### config.mk
export PLATFORM = asap7
export DESIGN_NAME = mips_trace_buffer
export DESIGN_NICKNAME = d
export VERILOG_FILES = /design/src/rtl/mips_trace_pkg.sv /design/src/rtl/trace_ram.sv /design/src/rtl/mips_trace_buffer.sv
export SDC_FILE = /design/constraint.sdc
export NUM_CORES = 2
export LEC_CHECK = 0
export ABC_AREA = 0
export BUFFER_PORTS_ARGS = -buffer_cell BUFx2_ASAP7_75t_R
export CAP_MARGIN = 25
export CELL_PAD_IN_SITES_DETAIL_PLACEMENT = 0
export CELL_PAD_IN_SITES_GLOBAL_PLACEMENT = 1
export CORE_MARGIN = 0.75
export CORE_UTILIZATION = 51
export CORNER = WC
export DETAILED_ROUTE_END_ITERATION = 8
export PLACE_DENSITY_LB_ADDON = 0.25
export SLEW_MARGIN = 10
export SYNTH_ARGS = -nofsm -noshare
export SYNTH_HDL_FRONTEND = slang
export SYNTH_SLANG_ARGS = --single-unit
### constraint.sdc
# times in ps, capacitances in fF
create_clock -name clk -period 1080 [get_ports clk]
set_input_delay 324 -clock clk [delete_from_list [all_inputs] [get_ports clk]]
set_output_delay 324 -clock clk [all_outputs]
set_load 5 [all_outputs]
### src/rtl/mips_trace_pkg.sv
// Shared types and default configuration for the MIPS datapath trace buffer.
// Contents: capture state enum and default parameter constants.
package mips_trace_pkg;

   localparam int unsigned DEF_WIDTH     = 32;
   localparam int unsigned DEF_CHANNELS  = 4;
   localparam int unsigned DEF_DEPTH     = 16;
   localparam int unsigned DEF_POST_TRIG = 8;

   // Capture sequencer states
   typedef enum logic [1:0] {
      ST_IDLE = 2'd0,
      ST_PRE  = 2'd1,
      ST_POST = 2'd2,
      ST_DONE = 2'd3
   } trace_state_e;

endpackage : mips_trace_pkg

### src/rtl/trace_ram.sv
// Sample storage for the trace buffer: DEPTH x DW, one synchronous write port,
// one combinational read port. Contents are not reset.
// Ports:
//   clk        - clock
//   wr_en_i    - write strobe
//   wr_addr_i  - write address
//   wr_data_i  - write data
//   rd_addr_i  - read address
//   rd_data_o  - read data (combinational from rd_addr_i)
module trace_ram #(
   parameter int unsigned DEPTH = 16,
   parameter int unsigned DW    = 128
) (
   input  logic                     clk,
   input  logic                     wr_en_i,
   input  logic [$clog2(DEPTH)-1:0] wr_addr_i,
   input  logic [DW-1:0]            wr_data_i,
   input  logic [$clog2(DEPTH)-1:0] rd_addr_i,
   output logic [DW-1:0]            rd_data_o
);

   logic [DW-1:0] mem_q [DEPTH];

   // Write port
   always_ff @(posedge clk) begin
      if (wr_en_i) begin
         mem_q[wr_addr_i] <= wr_data_i;
      end
   end

   // Asynchronous read port
   assign rd_data_o = mem_q[rd_addr_i];

endmodule : trace_ram

### src/rtl/mips_trace_buffer.sv
// Pre/post-trigger trace buffer for observing MIPS datapath buses.
// Captures CHANNELS x WIDTH samples into a circular buffer while armed, keeps
// POST_TRIG samples after the trigger, then drains oldest-first over a
// valid/ready readout port.
// Optional feature: define TRACE_CHANGE_ONLY_EN to store a sample only when it
// differs from the last stored one (the first sample and the trigger sample are
// always stored).
// Ports:
//   clk, rst_n  - clock, async active-low reset
//   ch_data     - sampled buses, channel k at [k*WIDTH +: WIDTH]
//   arm         - start pre-trigger capture (IDLE only)
//   trig        - trigger event (PRE only)
//   rd_ready    - readout consumer ready
//   rd_valid    - rd_data holds a stored sample
//   rd_data     - readout sample, zero when rd_valid is low
//   rd_last     - current rd_data is the final entry
//   busy        - capture in progress (PRE or POST)
//   count       - entries held, saturating at DEPTH
module mips_trace_buffer
   import mips_trace_pkg::*;
#(
   parameter int unsigned WIDTH     = DEF_WIDTH,
   parameter int unsigned CHANNELS  = DEF_CHANNELS,
   parameter int unsigned DEPTH     = DEF_DEPTH,
   parameter int unsigned POST_TRIG = DEF_POST_TRIG
) (
   input  logic                      clk,
   input  logic                      rst_n,
   input  logic [CHANNELS*WIDTH-1:0] ch_data,
   input  logic                      arm,
   input  logic                      trig,
   input  logic                      rd_ready,
   output logic                      rd_valid,
   output logic [CHANNELS*WIDTH-1:0] rd_data,
   output logic                      rd_last,
   output logic                      busy,
   output logic [$clog2(DEPTH):0]    count
);

   localparam int unsigned AW = $clog2(DEPTH);
   localparam int unsigned CW = AW + 1;
   localparam int unsigned DW = CHANNELS * WIDTH;

   trace_state_e  state_q, state_d;
   logic [AW-1:0] wptr_q, wptr_d;
   logic [CW-1:0] count_q, count_d;
   logic [AW-1:0] post_q, post_d;

   logic          capture_c;
   logic          store_c;
   logic          wr_en_c;
   logic          hs_c;
   logic [AW-1:0] rd_addr_c;
   logic [DW-1:0] ram_rdata;

   assign capture_c = (state_q == ST_PRE) || (state_q == ST_POST);
   assign hs_c      = (state_q == ST_DONE) && (count_q != '0) && rd_ready;

`ifdef TRACE_CHANGE_ONLY_EN
   logic [DW-1:0] last_q;

   // Store on first sample, on any change, and always on the trigger cycle
   assign store_c = (count_q == '0) || (ch_data != last_q) ||
                    ((state_q == ST_PRE) && trig);

   // Copy of the most recently stored sample
   always_ff @(posedge clk or negedge rst_n) begin
      if (!rst_n) begin
         last_q <= '0;
      end else if (wr_en_c) begin
         last_q <= ch_data;
      end
   end
`else
   assign store_c = 1'b1;
`endif

   assign wr_en_c = capture_c && store_c;

   // Oldest entry sits count entries behind the write pointer; a full buffer
   // (count == DEPTH) wraps to the write pointer itself.
   assign rd_addr_c = wptr_q - count_q[AW-1:0];

   // State register
   always_ff @(posedge clk or negedge rst_n) begin
      if (!rst_n) begin
         state_q <= ST_IDLE;
      end else begin
         state_q <= state_d;
      end
   end

   // Next-state logic
   always_comb begin
      state_d = state_q;
      unique case (state_q)
         ST_IDLE: begin
            if (arm) state_d = ST_PRE;
         end
         ST_PRE: begin
            if (trig) state_d = (POST_TRIG == 0) ? ST_DONE : ST_POST;
         end
         ST_POST: begin
            if (post_q == AW'(1)) state_d = ST_DONE;
         end
         ST_DONE: begin
            if (count_q == '0) begin
               state_d = ST_IDLE;
            end else if (hs_c && (count_q == CW'(1))) begin
               state_d = ST_IDLE;
            end
         end
         default: state_d = ST_IDLE;
      endcase
   end

   // Datapath next-state: write pointer, fill count, post-trigger countdown
   always_comb begin
      wptr_d  = wptr_q;
      count_d = count_q;
      post_d  = post_q;

      if ((state_q == ST_IDLE) && arm) begin
         wptr_d  = '0;
         count_d = '0;
      end

      if (wr_en_c) begin
         wptr_d = wptr_q + AW'(1);
         if (count_q != CW'(DEPTH)) count_d = count_q + CW'(1);
      end

      // Countdown runs on clock cycles, independent of whether a sample is stored
      if ((state_q == ST_PRE) && trig) begin
         post_d = AW'(POST_TRIG);
      end else if (state_q == ST_POST) begin
         post_d = post_q - AW'(1);
      end

      if (hs_c) count_d = count_q - CW'(1);
   end

   // Datapath registers
   always_ff @(posedge clk or negedge rst_n) begin
      if (!rst_n) begin
         wptr_q  <= '0;
         count_q <= '0;
         post_q  <= '0;
      end else begin
         wptr_q  <= wptr_d;
         count_q <= count_d;
         post_q  <= post_d;
      end
   end

   // Outputs decoded from registered state only, so reset clears them at once
   always_comb begin
      busy     = capture_c;
      rd_valid = (state_q == ST_DONE) && (count_q != '0);
      rd_last  = rd_valid && (count_q == CW'(1));
      rd_data  = rd_valid ? ram_rdata : '0;
   end

   assign count = count_q;

   trace_ram #(
      .DEPTH (DEPTH),
      .DW    (DW)
   ) u_ram (
      .clk       (clk),
      .wr_en_i   (wr_en_c),
      .wr_addr_i (wptr_q),
      .wr_data_i (ch_data),
      .rd_addr_i (rd_addr_c),
      .rd_data_o (ram_rdata)
   );

endmodule : mips_trace_buffer

==> impl_metrics.py <==
metrics = {
    "setup_path": {
        "worstReg2RegStart": "state_q[1]",
        "reg2reg_slack_ps": 289,
        "crit_required_ps": 756,
        "r2r_cells": 9,
        "reg2reg_to": "u_ram.mem_q[2][48]",
        "path_class": "flip-flop to output port",
        "critPathMaxFanout": 36,
        "start_kind": "flip-flop",
        "endpoint_kind": "output port",
        "worstPathArrival_ps": 830,
    },
    "worst_hold_path": {
        "hold_path_end": "u_ram.mem_q[0][42]",
        "worstHoldPathCells": 2,
        "hp-start": "u_ram.mem_q[0][42]",
        "holdCritPathClass": "flip-flop to flip-flop",
    },
    "timing": {
        "setup_viol": 128,
        "finalHoldViolCount": 0,
        "slew_headroom": 0.0824,
        "finClkSkew_ps": 15.8,
        "setup_ws_ps": -73.9,
        "fmax_mhz": 867,
        "holdWs_ps": 104,
        "drv_slew": 0,
        "rsz0062_at_grt": "yes",
        "max_slew.worst_pin.slew_ps": 294,
        "min_period_over_period": 1.07,
        "fin_crit_ps": 1154,
    },
    "global_route": {
        "grt_util_m2": 0.310,
        "grt_pass1_wl_microns": 45800,
        "grtUsageTotal": 0.122,
        "grt_pass1_vias": 80500,
        "grt_busiest_layer": "M2",
        "use_m4": 0.0211,
        "grt_max_degree": 71,
        "grtUsagem3": 0.245,
        "gr-total-overflow": 0,
    },
    "yosys": {
        "async_flop_share": 0.00727,
        "synth-main-ff-cell": "DFFHQNx1",
        "ys_types": 35,
        "yosys_register_bits": 2063,
        "synth_area_per_cell_sq_um": 0.131,
        "syn_area_sq_um": 1390,
        "ys_warn_count": 1,
        "netlist_instances": 10700,
        "seq_area_frac_synth": 0.433,
    },
    "route": {
        "drc_errors": 0,
        "via_per_inst": 8.28,
        "drt_iter0_markers": 2440,
        "drt_pass1_iterations": 5,
        "ant_nets": 0,
        "wl_microns": 30600,
        "vias": 90300,
        "routedWlPerCell_microns": 2.81,
    },
    "clock_network": {
        "clkSlewWorstSetupHoldPaths_ps": 21,
        "ctsHoldBuffers": 0,
        "cts_made_buffers": 116,
        "htreeDepth": 3,
        "clk_path_buf_depth": 3,
        "clock_sinks": 2063,
        "cts-root-buf": "BUFx16f",
        "cts_tree": "built",
        "clk_latency_ps": 149,
    },
    "final_layout": {
        "fin_nets": 10400,
        "diodes": 0,
        "multi_input_comb_area_sq_um": 680,
        "seqCellArea_sq_um": 603,
        "drive_above_1_share": 0.170,
        "final_common_cell": "AO21x1",
        "fin_area_sq_um": 1450,
        "synthToLayoutAreaGrowth_pct": 3.92,
        "final_cell_mix": "AO21x1 (2184), NOR2x1 (2059), DFFHQNx1 (2048)",
        "fillerInstances": 13400,
        "fin_cells": 10900,
    },
    "place": {
        "post_dp_cell_area_sq_um": 1370,
        "place_hpwl_microns": 17900,
        "port-buffer-count": 268,
        "dpl.cell_count": 10700,
        "place_congestion": 0.545,
        "dp_slack_ps": 44.3,
    },
    "run_status": {
        "violations": "setup timing",
        "status": "complete, but fails checks",
    },
    "floorplanning": {
        "io_pins": 269,
        "dieArea_sq_um": 2890,
        "floorplan.initialDensity": 0.511,
        "core_area_sq_um": 2720,
        "die_x_microns": 53.7,
        "dieHeight_microns": 53.7,
        "row_count": 193,
    },
    "flow_run": {
        "cap_violations": 0,
    },
}
## through the flow
stage	TNS [ps]	util
6_report	-7268	0.531
5_1_grt	-11875	0.531
4_1_cts	-9419	0.530
3_5_place_dp	0	0.504
3_3_place_gp	0	0.503
2_1_floorplan	0	-
## how the worst max path moves through the flow
| stage | startpoint | end | slack, ps | depth (start not counted) |
|---|---|---|---|---|
| after detailed placement | wptr_q[1] | rd_data[109] | 44 | 10 |
| after floorplan | count[0] | rd_data[100] | 35 | 13 |
| final | count[0] | rd_data[80] | -74 | 12 |
| after CTS | count[0] | rd_data[110] | -91 | 12 |
| after global routing | count[0] | rd_data[80] | -109 | 12 |
| after global placement | wptr_q[1] | rd_data[23] | 52 | 11 |
## final cells by class
type,instances,area share
clock buffer,189,0.0429
clock inverter,24,0.00171
inverter,398,0.0121
multi-input combinational,7025,0.470
sequential,2063,0.417
tap,581,0.0117
tie,15,0.000454
timing repair buffer,611,0.0441
## synthesized netlist by cell type, drive strengths merged, types with 5 or more instances
cell	instances	area [sq um]
DFFASRHQN	15	5.69
AND2	527	46.1
AO221	130	19.0
DFFHQN	2048	597
NAND2	393	34.4
XNOR2	9	1.50
OR3	519	45.4
OAI21	5	0.583
BUF	1172	91.4
OA211	389	45.4
AO32	130	15.2
AND3	16	1.40
AO21	2184	191
NOR2	2059	180
INV	398	17.5
AOI211	385	67.4
AOI21	259	30.2
## critical path, cell delays in order, from the launching register on
cell and delay (ps):
DFFASRHQNx1 94, INVx1 28, NAND2x1 24, FAx1 49
XNOR2x1 48, XNOR2x2 82, BUFx12f 47, BUFx12f 42
OA211x2 70, AO21x1 34, AO221x1 53, AO32x1 51
BUFx3 39
## logic make-up (layout without fill, tap and decap cells)
kind of cell | count (synthesis) | count (layout) | synth area share
xor gates and xnor gates | 11 | 11 | 0.00131
and+or+nand+nor | 3526 | 3526 | 0.222
other | 1 | 15 | 0.0000314
adders and majority gates | 1 | 1 | 0.000147
AOI/OAI and AO/OA | 3487 | 3487 | 0.265
DFF | 2063 | 2063 | 0.433
buffers and inverters | 1570 | 1222 | 0.0782
## sequential cells by signal, summed over array words and instances (netlist names)
| name | flops |
|---|---|
| count | 5 |
| post_q | 4 |
| state_q | 2 |
| u_ram.mem_q | 2048 |
| wptr_q | 4 |
## per-layer routing
| metal | up-vias | wire length (microns) |
|---|---|---|
| M4 | 386 | 2630 |
| M1 | 35000 | - |
| M7 | - | 0 |
| M6 | 2 | 0 |
| M5 | 6 | 701 |
| M2 | 50600 | 12700 |
| M3 | 4329 | 14500 |
## repair_timing
action,4_1_cts,5_1_grt
setup buffers,11,17
endpoints found under the hold margin,0,0
pin swaps,49,9
setup endpoints to repair,128,128
cloned,4,7
gates resized for setup,187,62
Power is not shown: default switching activity piles up to over one toggle a cycle in this logic, so the estimate is an artifact.
